This run uses the IHP SG13G2 PDK with a modified .lib file. The gates' delay, capacitance and power values were changed, so the results differ from those of the original IHP SG13G2. The other PDK files (.lef, .gds, wire RC) are unchanged.

===== config.mk =====
export PLATFORM = ihp-sg13g2
export DESIGN_NAME = stun_controller
export DESIGN_NICKNAME = d
export VERILOG_FILES = /design/src/rtl/stun_controller.sv
export SDC_FILE = /design/constraint.sdc
export NUM_CORES = 1
export LEC_CHECK = 0
export BUFFER_PORTS_ARGS = -buffer_cell sg13g2_buf_1
export CORE_AREA = 18 18 81 84
export CTS_BUF_LIST = sg13g2_buf_8
export DETAILED_ROUTE_END_ITERATION = 16
export DIE_AREA = 0 0 99 102
export LIB_FILES = /design/modified/sg13g2_stdcell_typ_1p20V_25C.lib
export MAX_ROUTING_LAYER = Metal4
export PLACE_DENSITY = 0.88
export SLEW_MARGIN = 10
export SYNTH_ARGS = -nofsm -noshare
export SYNTH_HDL_FRONTEND = slang
export SYNTH_SLANG_ARGS = --single-unit
export TNS_END_PERCENT = 30

===== constraint.sdc =====
create_clock -name clk -period 2.15 [get_ports clk]
set_input_delay 0.5375 -clock clk [delete_from_list [all_inputs] [get_ports clk]]
set_output_delay 0.5375 -clock clk [all_outputs]
set_load 0.05 [all_outputs]

===== src/rtl/stun_controller.sv =====
// Stun resolution for both defenders: turns attack contacts into
// hitstun/blockstun codes and end-of-stun pulses.
module stun_channel #(
  parameter int HITSTUN_FRAMES   = 16,
  parameter int BLOCKSTUN_FRAMES = 8
) (
  input  logic       clk,
  input  logic       rst,
  input  logic       frame_tick,
  input  logic       contact,
  input  logic       blocking,
  input  logic [2:0] block,
  input  logic [2:0] health,
  output logic [3:0] stun_state,
  output logic       stun_end
);

  typedef enum logic [3:0] {
    IDLE      = 4'd0,
    HITSTUN   = 4'd9,
    BLOCKSTUN = 4'd10
  } state_t;

  localparam logic [5:0] HIT_LOAD = 6'(HITSTUN_FRAMES);
  localparam logic [5:0] BLK_LOAD = 6'(BLOCKSTUN_FRAMES);

  state_t     state, state_n;
  logic [5:0] cnt, cnt_n;
  logic       contact_q;
  logic       end_n;
  logic       hit;

  assign hit        = contact & ~contact_q;
  assign stun_state = state;

  // State, counter, contact history and end pulse registers.
  // contact_q resets high so contact held through reset is not a hit.
  always_ff @(posedge clk) begin
    if (!rst) begin
      state     <= IDLE;
      cnt       <= 6'd0;
      contact_q <= 1'b1;
      stun_end  <= 1'b0;
    end else begin
      state     <= state_n;
      cnt       <= cnt_n;
      contact_q <= contact;
      stun_end  <= end_n;
    end
  end

  // Hit resolution from IDLE and frame countdown while stunned.
  always_comb begin
    state_n = state;
    cnt_n   = cnt;
    end_n   = 1'b0;
    unique case (state)
      IDLE: begin
        if (hit && health != 3'd0) begin
          if (blocking && block != 3'd0) begin
            state_n = BLOCKSTUN;
            cnt_n   = BLK_LOAD;
          end else begin
            state_n = HITSTUN;
            cnt_n   = HIT_LOAD;
          end
        end
      end
      HITSTUN, BLOCKSTUN: begin
        if (frame_tick) begin
          if (cnt > 6'd1) begin
            cnt_n = cnt - 6'd1;
          end else begin
            state_n = IDLE;
            cnt_n   = 6'd0;
            end_n   = 1'b1;
          end
        end
      end
      default: begin
        state_n = IDLE;
        cnt_n   = 6'd0;
      end
    endcase
  end

endmodule

module stun_controller #(
  parameter int HITSTUN_FRAMES   = 16,
  parameter int BLOCKSTUN_FRAMES = 8
) (
  input  logic       clk,
  input  logic       rst,
  input  logic       frame_tick,
  input  logic       p1_contact,
  input  logic       p2_contact,
  input  logic       p1_blocking,
  input  logic       p2_blocking,
  input  logic [2:0] p1_block,
  input  logic [2:0] p2_block,
  input  logic [2:0] p1_health,
  input  logic [2:0] p2_health,
  output logic [3:0] p1_stun_state,
  output logic [3:0] p2_stun_state,
  output logic       p1_stun_end,
  output logic       p2_stun_end
);

  stun_channel #(
    .HITSTUN_FRAMES  (HITSTUN_FRAMES),
    .BLOCKSTUN_FRAMES(BLOCKSTUN_FRAMES)
  ) u_p1 (
    .clk       (clk),
    .rst       (rst),
    .frame_tick(frame_tick),
    .contact   (p2_contact),
    .blocking  (p1_blocking),
    .block     (p1_block),
    .health    (p1_health),
    .stun_state(p1_stun_state),
    .stun_end  (p1_stun_end)
  );

  stun_channel #(
    .HITSTUN_FRAMES  (HITSTUN_FRAMES),
    .BLOCKSTUN_FRAMES(BLOCKSTUN_FRAMES)
  ) u_p2 (
    .clk       (clk),
    .rst       (rst),
    .frame_tick(frame_tick),
    .contact   (p1_contact),
    .blocking  (p2_blocking),
    .block     (p2_block),
    .health    (p2_health),
    .stun_state(p2_stun_state),
    .stun_end  (p2_stun_end)
  );

endmodule

===== ihp-sg13g2_excerpts/config.mk =====
# From ihp-sg13g2/config.mk (excerpt)
# The design's config.mk overrides what is set with ?=.
export DONT_USE_CELLS += \
sg13g2_lgcp_1 \
sg13g2_sighold \
sg13g2_slgcp_1 \
sg13g2_dfrbp_2
export MIN_ROUTING_LAYER    ?= Metal2
export MAX_ROUTING_LAYER    ?= Metal5

===== ihp-sg13g2_excerpts/tech.lef =====
# From ihp-sg13g2/lef/sg13g2_tech.lef (excerpt)
LAYER Metal1
  TYPE ROUTING ;
  DIRECTION HORIZONTAL ;
  PITCH 0.42 ;
  WIDTH 0.16 ;
END Metal1
LAYER Metal2
  TYPE ROUTING ;
  DIRECTION VERTICAL ;
  PITCH 0.48 ;
  WIDTH 0.20 ;
END Metal2
LAYER Metal3
  TYPE ROUTING ;
  DIRECTION HORIZONTAL ;
  PITCH 0.42 ;
  WIDTH 0.20 ;
END Metal3
LAYER Metal4
  TYPE ROUTING ;
  DIRECTION VERTICAL ;
  PITCH 0.48 ;
  WIDTH 0.20 ;
END Metal4
LAYER Metal5
  TYPE ROUTING ;
  DIRECTION HORIZONTAL ;
  PITCH 0.42 ;
  WIDTH 0.20 ;
END Metal5
# From ihp-sg13g2/lef/sg13g2_stdcell.lef (excerpt)
SITE CoreSite
  CLASS CORE ;
  SIZE 0.48 BY 3.78 ;
END CoreSite

===== ihp-sg13g2_excerpts/setRC.tcl =====
# From ihp-sg13g2/setRC.tcl (excerpt)
# Resistance in kohm and capacitance in pF, per um of wire. Final timing uses extracted values instead.
set_layer_rc -layer Metal2 -resistance 2.53519E-03 -capacitance 1.69121E-04
set_layer_rc -layer Metal3 -resistance 1.54329E-03 -capacitance 1.82832E-04
set_layer_rc -layer Metal4 -resistance 6.31424E-04 -capacitance 1.66454E-04
set_layer_rc -layer Metal5 -resistance 6.84051E-04 -capacitance 8.57431E-05
set_wire_rc -signal -resistance 2.07259E-03 -capacitance 1.73072E-04
set_wire_rc -clock -resistance 2.48603E-03 -capacitance 1.44812E-04

===== ihp-sg13g2_excerpts/modified/cells.lib =====
/* modified .lib (not the original values) */
/* An excerpt, not the whole library; the values are the modified ones that the flow read. Cells:
   for some kinds of gate, the type with the most instances after synthesis (run 1). It also covers
   part of the worst setup path after synthesis (run 1). Some of that path's arcs have their delay
   table, with only the index points near the path's slews and loads. Of an arc's conditions, only
   those that set its delay on the path are kept. The other tables are samples, cut to their first
   index points. Everything else is left out. */
/* /design/modified/sg13g2_stdcell_typ_1p20V_25C.lib (modified) */
library (sg13g2_stdcell_typ_1p20V_25C) {
  delay_model : table_lookup;
  capacitive_load_unit (1,pf);
  leakage_power_unit : "1pW";
  time_unit : "1ns";
  voltage_unit : "1V";
  nom_voltage : 1.2;
  power_lut_template (POWER_7x7ds1) {
    variable_1 : input_transition_time;
    variable_2 : total_output_net_capacitance;
  }
  lu_table_template (TIMING_DELAY_7x7ds1) {
    variable_1 : input_net_transition;
    variable_2 : total_output_net_capacitance;
  }
  power_lut_template (passive_POWER_7x1ds1) {
    variable_1 : input_transition_time;
  }
  cell (sg13g2_a21oi_1) {
    area : 9.072;
    cell_leakage_power : 107.608;
    pin (Y) {
      direction : "output";
      function : "!((A1*A2)+B1)";
      max_capacitance : 0.3;
      timing () {
        related_pin : "A1";
        timing_sense : negative_unate;
        timing_type : combinational;
        cell_rise (TIMING_DELAY_7x7ds1) {
          index_1 ("0.0186, 0.0966");
          index_2 ("0.001, 0.0234");
          values ( \
            "0.0309607, 0.117944", \
            "0.0479475, 0.139367" \
          );
        }
      }
      internal_power () {
        related_pin : "B1";
        rise_power (POWER_7x7ds1) {
          index_1 ("0.0186, 0.0966, 0.174");
          index_2 ("0.001, 0.0234");
          values ( \
            "0.00381427, 0.0045753", \
            "0.00371317, 0.00415202", \
            "0.00397509, 0.00402182" \
          );
        }
      }
    }
    pin (A1) {
      direction : "input";
      capacitance : 0.00265225;
    }
    pin (A2) {
      direction : "input";
      capacitance : 0.00268355;
    }
    pin (B1) {
      direction : "input";
      capacitance : 0.0025329;
    }
  }
  cell (sg13g2_and2_1) {
    area : 9.072;
    cell_leakage_power : 77.0616;
    pin (X) {
      direction : "output";
      function : "(A*B)";
      max_capacitance : 0.3;
      timing () {
        related_pin : "B";
        timing_sense : positive_unate;
        timing_type : combinational;
        cell_rise (TIMING_DELAY_7x7ds1) {
          index_1 ("0.0186, 0.0966");
          index_2 ("0.001, 0.0234, 0.039");
          values ( \
            "0.071573, 0.141104, 0.18513", \
            "0.1028, 0.173128, 0.217211" \
          );
        }
      }
    }
    pin (A) {
      direction : "input";
      capacitance : 0.00236458;
    }
    pin (B) {
      direction : "input";
      capacitance : 0.00235859;
    }
  }
  cell (sg13g2_buf_1) {
    area : 7.2576;
    cell_leakage_power : 91.5631;
    pin (X) {
      direction : "output";
      function : "A";
      max_capacitance : 0.3;
      timing () {
        related_pin : "A";
        timing_sense : positive_unate;
        timing_type : combinational;
        cell_rise (TIMING_DELAY_7x7ds1) {
          index_1 ("0.0186, 0.0966, 0.174");
          index_2 ("0.001, 0.0234, 0.039");
          values ( \
            "0.0407547, 0.0945583, 0.130291", \
            "0.0680389, 0.122367, 0.158157", \
            "0.0851062, 0.140039, 0.175761" \
          );
        }
      }
    }
    pin (A) {
      direction : "input";
      capacitance : 0.00199178;
    }
  }
  cell (sg13g2_dfrbpq_1) {
    area : 48.9888;
    cell_leakage_power : 449.254;
    pin (Q) {
      direction : "output";
      function : "IQ";
      max_capacitance : 0.3;
      timing () {
        related_pin : "CLK";
        timing_sense : non_unate;
        timing_type : rising_edge;
        cell_rise (TIMING_DELAY_7x7ds1) {
          index_1 ("0.0186, 0.0966, 0.174");
          index_2 ("0.001, 0.0234");
          values ( \
            "0.0969134, 0.137365", \
            "0.120207, 0.161015", \
            "0.136122, 0.176855" \
          );
        }
      }
    }
    pin (CLK) {
      direction : "input";
      capacitance : 0.0026035;
      internal_power () {
        rise_power (passive_POWER_7x1ds1) {
          index_1 ("0.0186, 0.0966, 0.174");
          values ( \
            "0.0117096, 0.0113001, 0.0113281" \
          );
        }
      }
    }
    pin (D) {
      direction : "input";
      capacitance : 0.00133444;
    }
    pin (RESET_B) {
      direction : "input";
      capacitance : 0.00478146;
    }
    ff (IQ,IQN) {
      clear : "RESET_B'";
      clocked_on : "CLK";
      next_state : "D";
    }
  }
  cell (sg13g2_inv_1) {
    area : 5.4432;
    cell_leakage_power : 40.9521;
    pin (Y) {
      direction : "output";
      function : "!(A)";
      max_capacitance : 0.3;
      timing () {
        related_pin : "A";
        timing_sense : negative_unate;
        timing_type : combinational;
        cell_fall (TIMING_DELAY_7x7ds1) {
          index_1 ("0.0186, 0.0966");
          index_2 ("0.001, 0.0234");
          values ( \
            "0.014714, 0.0533897", \
            "0.0293663, 0.087209" \
          );
        }
      }
    }
    pin (A) {
      direction : "input";
      capacitance : 0.0029248;
    }
  }
  cell (sg13g2_mux2_1) {
    area : 18.144;
    cell_leakage_power : 182.291;
    pin (X) {
      direction : "output";
      function : "(!S*A0)+(S*A1)";
      max_capacitance : 0.3;
      timing () {
        related_pin : "S";
        timing_sense : negative_unate;
        timing_type : combinational;
        when : "(A0 * !A1)";
        cell_rise (TIMING_DELAY_7x7ds1) {
          index_1 ("0.0186, 0.0966");
          index_2 ("0.001, 0.0234");
          values ( \
            "0.0936052, 0.149691", \
            "0.120579, 0.176749" \
          );
        }
      }
    }
    pin (A0) {
      direction : "input";
      capacitance : 0.00266933;
    }
    pin (A1) {
      direction : "input";
      capacitance : 0.00276923;
    }
    pin (S) {
      direction : "input";
      capacitance : 0.0048483;
    }
  }
  cell (sg13g2_nand2b_1) {
    area : 9.072;
    cell_leakage_power : 66.8814;
    pin (Y) {
      direction : "output";
      function : "!(!A_N*B)";
      max_capacitance : 0.3;
      timing () {
        related_pin : "A_N";
        timing_sense : positive_unate;
        timing_type : combinational;
        cell_rise (TIMING_DELAY_7x7ds1) {
          index_1 ("0.0186, 0.0966, 0.174");
          index_2 ("0.001, 0.0234, 0.039");
          values ( \
            "0.0468809, 0.105807, 0.144976", \
            "0.076897, 0.136336, 0.175674", \
            "0.0958275, 0.155811, 0.195086" \
          );
        }
      }
    }
    pin (A_N) {
      direction : "input";
      capacitance : 0.0024664;
    }
    pin (B) {
      direction : "input";
      capacitance : 0.00332791;
    }
  }
  cell (sg13g2_nor2_1) {
    area : 7.2576;
    cell_leakage_power : 43.9495;
    pin (Y) {
      direction : "output";
      function : "!(A+B)";
      max_capacitance : 0.3;
    }
    pin (A) {
      direction : "input";
      capacitance : 0.00383126;
    }
    pin (B) {
      direction : "input";
      capacitance : 0.00367802;
    }
  }
  cell (sg13g2_nor4_2) {
    area : 21.7728;
    pin (Y) {
      direction : "output";
      function : "!(A+B+C+D)";
      max_capacitance : 0.6;
      timing () {
        related_pin : "C";
        timing_sense : negative_unate;
        timing_type : combinational;
        cell_rise (TIMING_DELAY_7x7ds1) {
          index_1 ("0.0186, 0.0966");
          index_2 ("0.001, 0.0468, 0.078");
          values ( \
            "0.0896598, 0.359176, 0.539929", \
            "0.112862, 0.384776, 0.566076" \
          );
        }
      }
    }
    pin (A) {
      direction : "input";
      capacitance : 0.00725619;
    }
    pin (B) {
      direction : "input";
      capacitance : 0.00720362;
    }
    pin (C) {
      direction : "input";
      capacitance : 0.0071468;
    }
    pin (D) {
      direction : "input";
      capacitance : 0.0069728;
    }
  }
  cell (sg13g2_o21ai_1) {
    area : 9.072;
    cell_leakage_power : 130.439;
    pin (Y) {
      direction : "output";
      function : "!((A1+A2)*B1)";
      max_capacitance : 0.3;
      timing () {
        related_pin : "A2";
        timing_sense : negative_unate;
        timing_type : combinational;
        cell_fall (TIMING_DELAY_7x7ds1) {
          index_1 ("0.0966, 0.174, 0.3294");
          index_2 ("0.001, 0.0234, 0.039");
          values ( \
            "0.0394163, 0.106307, 0.147267", \
            "0.0474209, 0.124521, 0.167423", \
            "0.0568901, 0.153852, 0.201919" \
          );
        }
      }
      internal_power () {
        related_pin : "B1";
        rise_power (POWER_7x7ds1) {
          index_1 ("0.0186, 0.0966");
          index_2 ("0.001, 0.0234, 0.039");
          values ( \
            "0.00258921, 0.00337439, 0.00336273", \
            "0.00235473, 0.00301353, 0.00307311" \
          );
        }
      }
    }
    pin (A1) {
      direction : "input";
      capacitance : 0.00374242;
    }
    pin (A2) {
      direction : "input";
      capacitance : 0.00370807;
    }
    pin (B1) {
      direction : "input";
      capacitance : 0.00356269;
    }
  }
  cell (sg13g2_or3_1) {
    area : 12.7008;
    cell_leakage_power : 119.485;
    pin (X) {
      direction : "output";
      function : "(A+B+C)";
      max_capacitance : 0.3;
      timing () {
        related_pin : "A";
        timing_sense : positive_unate;
        timing_type : combinational;
        cell_rise (TIMING_DELAY_7x7ds1) {
          index_1 ("0.0186, 0.0966, 0.174");
          index_2 ("0.001, 0.0234");
          values ( \
            "0.0600375, 0.122943", \
            "0.0980611, 0.161334", \
            "0.123912, 0.1882" \
          );
        }
      }
    }
    pin (A) {
      direction : "input";
      capacitance : 0.00228292;
    }
    pin (B) {
      direction : "input";
      capacitance : 0.00222431;
    }
    pin (C) {
      direction : "input";
      capacitance : 0.00211471;
    }
  }
  cell (sg13g2_tiehi) {
    area : 7.2576;
    cell_leakage_power : 37.743;
    pin (L_HI) {
      direction : "output";
      function : "1";
    }
  }
  cell (sg13g2_xor2_1) {
    area : 14.5152;
    cell_leakage_power : 97.953;
    pin (X) {
      direction : "output";
      function : "(A^B)";
      max_capacitance : 0.3;
      timing () {
        related_pin : "A";
        timing_sense : non_unate;
        timing_type : combinational;
        cell_rise (TIMING_DELAY_7x7ds1) {
          index_1 ("0.0186, 0.0966");
          index_2 ("0.001, 0.0234, 0.039");
          values ( \
            "0.0352357, 0.1144, 0.16862", \
            "0.0524038, 0.13426, 0.188656" \
          );
        }
      }
    }
    pin (A) {
      direction : "input";
      capacitance : 0.00563036;
    }
    pin (B) {
      direction : "input";
      capacitance : 0.0050329;
    }
  }
}

(results with the modified .lib)
Yosys cells after proc, flatten, opt, wreduce, memory -nomap -nowiden
Index checks and enable logic that the tools add are counted.

operators by class
  multiplexer cells = 22
  divide/modulo/power cells = 0
  add/subtract/negate cells = 2
  $mul = 0
  bitwise operators = 4
  eq/ne operators = 10
  magnitude comparators = 2
  shift operators = 0
  reductions and logical operators = 18

operators with widths
  cell                   count
  $mux W6                6
  $mux W4                6
  $pmux W6 S2            2
  $eq A4 B4 Y1 const B   4
  $pmux W4 S2            2
  $gt A6 B1 Y1 const B   2
  $reduce_and A3 Y1      4
  $reduce_bool A3 Y1     4
  $sub A6 B1 Y6 const B  2
  $mux W5                2
  $logic_not A4 Y1       2
  $ne A2 B2 Y1 const B   4
  $logic_and A1 B1 Y1    4
  $mux W2                2
  $ne A2 B1 Y1 const B   2
  $reduce_and A2 Y1      2
  $reduce_or A2 Y1       2
  $and A1 B1 Y1          2
  $mux W1                2
  $not A1 Y1             2

storage, ports and cells
  output and inout port bits = 10
  memory bits (writable) = 0
  register bits after elaboration = 24
  bits in read-only memories = 0
  memories = 0
  logic and storage cells = 66
  latch bits = 0

Longest topological paths before layout
Gate-level depths: netlist (run 1).

  word-level depth = 5
  gate-level depth with buffers = 6
  mapped depth without buffers = 5

Hierarchy
A second synthesis (run 1) with hierarchy kept.

second synthesis, totals
  cell total of the unflattened synthesis = 174
  area, all modules = 2511.1 um^2

by module, submodules not included
  module        area an instance (um^2)  times used  cells each
  stun_channel  1255.6                   2           87

Worst setup path after synthesis (run 1)
No wires, ideal clock.

  path type = input-to-reg
  start = input frame_tick
  end = register u_p2.state[0], in the netlist u_p2.stun_state[0]
  cell stages on the path = 5
  data required time = 2.078 ns
  buffers on the path = 0
  path slack = 1.054 ns
  arrival time = 1.023 ns
  cells stage by stage = inv_1 > nor4_2 > o21ai_1 > mux2_1 > and2_1

between the ends
  cells in the longest elaborated chain, start to end = 2

RTL lines
  what                                line  text
  from (decl)                         95    input logic frame_tick,
  $ne A2 B2 Y1 (no source line)       --
  $reduce_and A3 Y1 (no source line)  --
  to (signal assigned)                45    state <= state_n;
  to (decl)                           27    state_t state, state_n;

Every way passes these cells.
A chain may end at the register's enable or synchronous reset.

Worst setup path in the final report (run 1)
  start = input frame_tick
  end = register u_p2.state[1], in the netlist u_p2.stun_state[1]

Same word-level chain as after synthesis.

Use of the excerpt's cells after synthesis (run 1)
cells by type
  cell              count  total area (um^2)
  dfrbpq_1          22     1077.8
  o21ai_1           15     136.1
  nor2_1            15     108.9
  a21oi_1           13     117.9
  nand2b_1          8      72.6
  or3_1             5      63.5
  xor2_1            4      58.1
  and2_1            4      36.3
  buf_1             4      29.0
  inv_1             4      21.8
  nor4_2            2      43.5
  mux2_1            2      36.3
  tiehi             1      7.3
  other types (13)  42     428.1
  all cells         141    2237.1

Cell delays on the worst setup path before layout (run 1)
No wires, ideal clock.

launch
  path type = input-to-reg
  arrival at the input port = 0.5375 ns

arcs
  cell     arc      transitions   input transition (ns)  output load (pF)  cell delay (ns)
  inv_1    A to Y   rise to fall  0.0000                 0.0171            0.0358
  nor4_2   C to Y   fall to rise  0.0397                 0.0140            0.1725
  o21ai_1  A2 to Y  rise to fall  0.1749                 0.0128            0.0880
  mux2_1   S to X   fall to rise  0.0629                 0.0024            0.1124
  and2_1   B to X   rise to rise  0.0296                 0.0013            0.0770

end of the path
  arrival time = 1.0232 ns
  data required time = 2.0776 ns
  path slack = 1.0544 ns

(results with the modified .lib)
==> results of run 1 <==
[cell type report]
| cell class | count | area (sq um) | share of cell area, % |
|---|---|---|---|
| multi-input cells | 108 | 1070 | 40.0 |
| clock inverters | 2 | 10.9 | 0.407 |
| clock buffers | 5 | 118 | 4.41 |
| flip-flops and latches | 22 | 1080 | 40.3 |
| repair buffers | 28 | 203 | 7.59 |
| inverters | 4 | 21.8 | 0.814 |
| tie cells | 24 | 174 | 6.51 |
[layout by cell type, fill, tap and decap left out, types with 3 or more instances in the layout]
cell type | synthesis | final
sg13g2_dfrbpq_1 | 22 | 22
sg13g2_buf_1 | 4 | 28
sg13g2_a21o_1 | 3 | 3
sg13g2_buf_8 | 1 | 5
sg13g2_inv_1 | 4 | 6
sg13g2_xor2_1 | 4 | 4
sg13g2_nand3_1 | 6 | 6
sg13g2_nor2_1 | 15 | 15
sg13g2_tiehi | 1 | 22
sg13g2_nor2b_1 | 3 | 3
sg13g2_nor3_1 | 11 | 11
sg13g2_o21ai_1 | 15 | 15
sg13g2_a21oi_1 | 13 | 13
sg13g2_nand2b_1 | 8 | 8
sg13g2_nand2_1 | 7 | 7
sg13g2_and2_1 | 4 | 4
sg13g2_or3_1 | 5 | 5
[where the power goes]
group / total (mW) / switching, mW / internal, mW
registers: 0.767 / 0.0576 / 0.709
clock network: 0.274 / 0.0960 / 0.178
logic: 0.576 / 0.305 / 0.271
[worst max-delay path by stage]
| stage | start | end | slack, ns | depth (start not counted) |
|---|---|---|---|---|
| 2_1_floorplan | frame_tick | u_p2.stun_state[0]$_SDFFE_PN0P_ | 1.05 | 5 |
| 3_3_place_gp | frame_tick | u_p2.stun_state[0]$_SDFFE_PN0P_ | 0.94 | 6 |
| 3_5_place_dp | frame_tick | u_p2.stun_state[1]$_SDFFE_PN0P_ | 0.89 | 6 |
| 4_1_cts | frame_tick | u_p2.stun_state[1]$_SDFFE_PN0P_ | 0.99 | 6 |
| 5_1_grt | frame_tick | u_p2.stun_state[0]$_SDFFE_PN0P_ | 0.92 | 6 |
| 6_report | frame_tick | u_p2.stun_state[1]$_SDFFE_PN0P_ | 0.95 | 6 |
[worst max-delay path: stages]
cell	delay, ns
sg13g2_buf_1	0.07
sg13g2_inv_1	0.07
sg13g2_nor4_2	0.23
sg13g2_o21ai_1	0.12
sg13g2_mux2_1	0.12
sg13g2_and2_1	0.08
[logic make-up after synthesis]
group                     after synthesis  synth area share [%]
buffers and inverters                   9                  3.33
other                                   2                 0.649
AOI/OAI and AO/OA                      33                  14.0
xor gates and xnor gates                6                  3.89
muxes                                   2                  1.62
and+or+nand+nor                        67                  28.3
DFF                                    22                  48.2
[layer usage]
| layer | vias up | GRT usage (%) | wire length, um |
|---|---|---|---|
| Metal1 | 587 | - | - |
| Metal4 | 0 | 0 | 199 |
| Metal5 | - | - | 0 |
| Metal3 | 56 | 9.44 | 1690 |
| Metal2 | 487 | 16.5 | 2290 |
[flip-flops by register name, indices dropped and copies added, names as in the netlist]
register / count
u_p2.cnt: 6
u_p2.stun_state: 3
u_p2.contact_q: 1
u_p1.stun_state: 3
u_p1.stun_end: 1
u_p2.stun_end: 1
u_p1.cnt: 6
u_p1.contact_q: 1
[metrics by stage]
stage / setup slack [ns] / utilization (%) / hold slack (ns) / instance area, sq um
5_1_grt: 0.921 / 66.7 / 0.186 / 2680
4_1_cts: 0.988 / 66.7 / 0.174 / 2680
3_3_place_gp: 0.937 / 63.5 / 0.165 / 2550
3_5_place_dp: 0.891 / 63.5 / 0.166 / 2550
6_report: 0.953 / 66.7 / 0.176 / 2680
2_1_floorplan: 1.05 / - / 0.158 / 2400
==> flow_summary_export.csv, run 1 <==
group,metric,value,unit
outcome,outcome,"completed",
global_routing,gr-total-overflow,0,
placement,dp_hpwl,3310,um
worst_setup_path,timing_worst_setup_path_type,"in -> reg",
worst_setup_path,ff2ff_setup_slack,1.22,ns
sta,report.final.setup_viol,0,
synthesis,synth.cell_area,2240,sq um
worst_setup_path,end_kind,"flip-flop",
clocking,total_clock_buffers_created_by_cts,5,
sta,maxSlewViolCount,0,
synthesis,ys_seq_area_share,48.2,%
route,vias_per_std_cell,5.85,
synthesis,post_synth_inst_count,141,
synthesis,post_synth_num_cell_types,26,
placement,dp.cells,186,
clocking,cts.clk_slew.worst_paths,0.02,ns
route,route.detailed.drc,0,
worst_setup_path,reg2reg_from,"u_p1.stun_state[3]$_SDFFE_PN0P_",
clocking,cts_buffer_depth,2,
route,drt-wirelength-per-cell,21.6,um
sta,setup_tns,0,ns
sta,timing_hold_violations_final,0,
global_routing,all_layer_global_routing_usage,8.71,%
power,peakVddDrop,0.00408,V
route,number_of_nets_with_antenna_violations_after_routing,0,
worst_setup_path,crit_arrival,1.24,ns
sta,rsz_0062_raised_after_global_routing,"false",
clocking,clock-root-buffer,"sg13g2_buf_8",
global_routing,antenna_found_initial,0,
worst_setup_path,critical_path.reg2reg.endpoint,"u_p1.cnt[0]$_SDFFE_PN0P_",
placement,place.gp.congestion,0.622,
floorplan,die_height,102,um
min_path,worstHoldEndpoint,"u_p1.cnt[5]$_SDFFE_PN0P_",
sta,max_fanout_violation_count,0,
worst_setup_path,cp.required,2.19,ns
synthesis,synth.ff_latch_count,22,
clocking,tritoncts,"built",
worst_setup_path,start_kind,"input port",
synthesis,synth_largest_area_cell,"sg13g2_dfrbpq_1",
floorplan,num_rows,17,
clocking,sinks_on_the_clock_net,22,
route,routed_wl,4170,um
clocking,worst_skew_pair.late_latency,0.11,ns
finish,finish.cell_count_without_fillers,193,
flow_run,drv_cap,0,
power,fin_total_pwr,1.62,mW
clocking,htree_num_levels,2,
power,power_leakage,65.2,nW
synthesis,synth_area_per_cell,15.9,sq um
min_path,min_path_cells,2,
placement,numPortBuffers,26,
floorplan,effective_utilization_at_floorplan,55.8,%
synthesis,post-synth-top-count-cell,"sg13g2_dfrbpq_1",
finish,final_layout_size_suffix_gt1_share,3.63,%
finish,nFillCells,211,
global_routing,grt_max_degree,9,
sta,clock.fmax,0.835,GHz
floorplan,well_tap_count,0,
worst_setup_path,worstRegToRegCells,6,
synthesis,synthTopCellsByCount,"22 x sg13g2_dfrbpq_1, 15 x sg13g2_nor2_1, 15 x sg13g2_o21ai_1",
min_path,min-delay-start,"u_p1.cnt[5]$_SDFFE_PN0P_",
global_routing,grt_first_pass_wirelength,6930,um
global_routing,first_global_vias,1153,
floorplan,die_w,99,um
route,initial_detailed_routing_violation_count,81,
floorplan,boundaryPins,29,
clocking,post_cts.repair.setup_buffers,0,
sta,period_share,55.7,%
sta,clock_skew,0.00181,ns
synthesis,yosysTopAreaCellShare,48.2,%
finish,antennaDiodeCount,0,
sta,tightestPinTransition,0.273,ns
sta,maxSlewHeadroom,89.1,%
synthesis,ys_warn_count,1,
finish,layout_nets,212,
power,cellPowerDensity,604,nW/um^2
synthesis,ys_dominant_reg_cell,"sg13g2_dfrbpq_1",
floorplan,floorplan.die_area,10100,sq um
clocking,post_cts_resize_count,0,
min_path,min-delay-path-class,"reg -> reg",
route,drt_pre_antenna_iters,4,
worst_setup_path,critical_path.max_fanout,4,
sta,timing.final.crit_period,1.20,ns
finish,area_delta_synth_final,19.6,%
route,vias,1130,
clocking,cts.hold.buffers_added,0,
floorplan,core-area,4010,sq um
synthesis,synthTopCellsByArea,"sg13g2_dfrbpq_1 48%, sg13g2_o21ai_1 6.1%, sg13g2_a21oi_1 5.3%, sg13g2_nor2_1 4.9%, sg13g2_nor3_1 4.5%",
(Power assumes the default switching activity.)
==> inputs of run 2 (changes only) <==
--- a/config.mk
+++ b/config.mk
@@ -6,13 +6,12 @@
 export NUM_CORES = 1
 export LEC_CHECK = 0
 export BUFFER_PORTS_ARGS = -buffer_cell sg13g2_buf_1
-export CORE_AREA = 18 18 81 84
+export CORE_UTILIZATION = 50
 export CTS_BUF_LIST = sg13g2_buf_8
 export DETAILED_ROUTE_END_ITERATION = 16
-export DIE_AREA = 0 0 99 102
 export LIB_FILES = /design/modified/sg13g2_stdcell_typ_1p20V_25C.lib
 export MAX_ROUTING_LAYER = Metal4
-export PLACE_DENSITY = 0.88
+export PLACE_DENSITY = 0.82
 export SLEW_MARGIN = 10
 export SYNTH_ARGS = -nofsm -noshare
 export SYNTH_HDL_FRONTEND = slang
==> constraint.sdc (replaced) <==
create_clock -name clk -period 1.1 [get_ports clk]
set_input_delay 0.275 -clock clk [delete_from_list [all_inputs] [get_ports clk]]
set_output_delay 0.275 -clock clk [all_outputs]
set_load 0.05 [all_outputs]
(results with the modified .lib)
==> flow_summary_export.csv, run 2 (synthesized netlist as in run 1, its figures left out) <==
group,metric,value,unit
outcome,outcome,"completed",
route,vias_per_std_cell,5.89,
worst_setup_path,crit_family,"simple AND/OR/NAND/NOR gates",
sta,setup_tns,0,ns
worst_setup_path,cp.required,1.13,ns
worst_setup_path,crit_path_start,"p2_health[0]",
finish,final_area,2700,sq um
route,initial_detailed_routing_violation_count,60,
power,power.net_switching,0.890,mW
floorplan,die_w,102,um
finish,layout_top_registers,"u_p1.cnt (6), u_p2.cnt (6)",
worst_setup_path,cell_by_cell_listing_of_the_critical_path,"buf_1 > nor3_1 > o21ai_1 > and2_1 > o21ai_1 > and3_1",
global_routing,all_layer_global_routing_usage,8.30,%
global_routing,antenna_found_initial,0,
floorplan,core-area,4260,sq um
placement,place.gp.congestion,0.584,
global_routing,grt_max_degree,9,
floorplan,boundaryPins,29,
route,routed_wl,4120,um
floorplan,die_height,102,um
finish,nFillCells,229,
sta,timing_hold_violations_final,0,
worst_setup_path,start_kind,"input port",
power,cellPowerDensity,1170,nW/um^2
finish,postLayoutCoreUtil,63.4,%
route,wl_metal4,202,um
power,sequentialPowerShare,47.6,%
finish,final_layout_size_suffix_gt1_share,3.57,%
flow_run,drv_cap,0,
clocking,cts.hold.buffers_added,0,
worst_setup_path,cp_slowest_cell,"sg13g2_nor3_1",
min_path,min-delay-path-class,"reg -> reg",
power,fin_total_pwr,3.16,mW
floorplan,well_tap_count,0,
placement,numPortBuffers,26,
sta,period_share,80.7,%
worst_setup_path,reg2reg_from,"u_p1.cnt[1]$_SDFFE_PN0P_",
min_path,min-delay-start,"u_p1.cnt[5]$_SDFFE_PN0P_",
route,routed-wl-metal3,1610,um
route,route.detailed.drc,0,
sta,final_critical_path_setup_slack,0.212,ns
placement,dp.cells,189,
floorplan,num_rows,17,
clocking,post_cts_resize_count,0,
clocking,cts_buffer_depth,2,
worst_setup_path,worstRegToRegCells,5,
route,number_of_nets_with_antenna_violations_after_routing,0,
power,clock_power_share,16.9,%
clocking,tritoncts,"built",
clocking,clock-root-buffer,"sg13g2_buf_8",
finish,finish.cell_count_without_fillers,196,
power,power_leakage,74.7,nW
clocking,worst_skew_pair.late_latency,0.11,ns
worst_setup_path,critical_path.max_stage_delay,0.17,ns
sta,maxSlewHeadroom,90.1,%
worst_setup_path,crit_arrival,0.92,ns
global_routing,first_global_vias,1159,
power,power_frac_comb,35.5,%
worst_setup_path,timing_worst_setup_path_type,"in -> reg",
clocking,sinks_on_the_clock_net,22,
finish,layout_nets,215,
worst_setup_path,path_common_cell,"sg13g2_o21ai_1",
clocking,cts.clk_slew.worst_paths,0.02,ns
floorplan,effective_utilization_at_floorplan,52.6,%
sta,max_fanout_violation_count,0,
power,power.switching_fraction,28.2,%
placement,post_dp_cell_area,2570,sq um
sta,maxSlewViolCount,0,
finish,antennaDiodeCount,0,
min_path,min_path_cells,2,
global_routing,grt_first_pass_wirelength,6950,um
floorplan,floorplan.die_area,10400,sq um
global_routing,gr-total-overflow,0,
finish,layout_common_cells,"31 x sg13g2_buf_1, 22 x sg13g2_dfrbpq_1, 22 x sg13g2_tiehi",
placement,pre_cts_ws,0.116,ns
finish,area_delta_synth_final,20.6,%
clocking,total_clock_buffers_created_by_cts,5,
sta,fin_hold_ws,0.172,ns
sta,clock.fmax,1.13,GHz
route,drt-wirelength-per-cell,21.0,um
clocking,post_cts.repair.setup_buffers,0,
power,peakVddDrop,0.00626,V
worst_setup_path,path_depth,6,
sta,tightestPinTransition,0.249,ns
worst_setup_path,end_kind,"flip-flop",
worst_setup_path,worst-path-buf-inv,1,
finish,final_common_cell,"sg13g2_buf_1",
route,drt_pre_antenna_iters,4,
worst_setup_path,critical_path.max_fanout,5,
clocking,htree_num_levels,2,
sta,rsz_0062_raised_after_global_routing,"false",
route,wl_metal2,2310,um
power,p_int,2.27,mW
sta,report.final.setup_viol,0,
sta,clock_skew,0.00238,ns
placement,dp_hpwl,3380,um
route,vias,1154,
sta,timing.final.crit_period,0.888,ns
run 2: worst paths after layout:
path                                   end  slack [ns]
setup / recovery  u_p2.cnt[5]$_SDFFE_PN0P_        0.21
hold / removal    u_p1.cnt[5]$_SDFFE_PN0P_        0.17
setup reg to reg  u_p1.cnt[1]$_SDFFE_PN0P_        0.22
hold reg to reg   u_p1.cnt[5]$_SDFFE_PN0P_        0.17
run 2: final cells by class:
cell class / count / area, sq um / area share (%)
clock buffers: 5 / 118 / 4.37
inverters: 4 / 21.8 / 0.807
tie cells: 24 / 174 / 6.46
multi-input cells: 108 / 1070 / 39.7
repair buffers: 31 / 225 / 8.34
clock inverters: 2 / 10.9 / 0.403
flip-flops and latches: 22 / 1080 / 39.9
run 2: power groups by stage:
stage / sequential (mW) / clock [mW] / combinational (mW)
floorplan: 1.58 / 0 / 0.825
global placement: 1.50 / 0 / 1.06
detailed placement: 1.51 / 0 / 1.10
CTS: 1.50 / 0.546 / 1.11
global route: 1.52 / 0.577 / 1.22
finish: 1.50 / 0.534 / 1.12
run 2: layer usage:
metal,part of all wire (%),up-vias,track usage [%]
Metal1,-,594,-
Metal2,56,512,16.5
Metal3,39,48,8.32
Metal4,4.9,0,0.0934
Metal5,0,-,-
run 2: worst min-delay path, stage by stage (launching register included):
cell	delay, ns
sg13g2_dfrbpq_1	0.11
sg13g2_nand2_1	0.03
sg13g2_a21oi_1	0.02
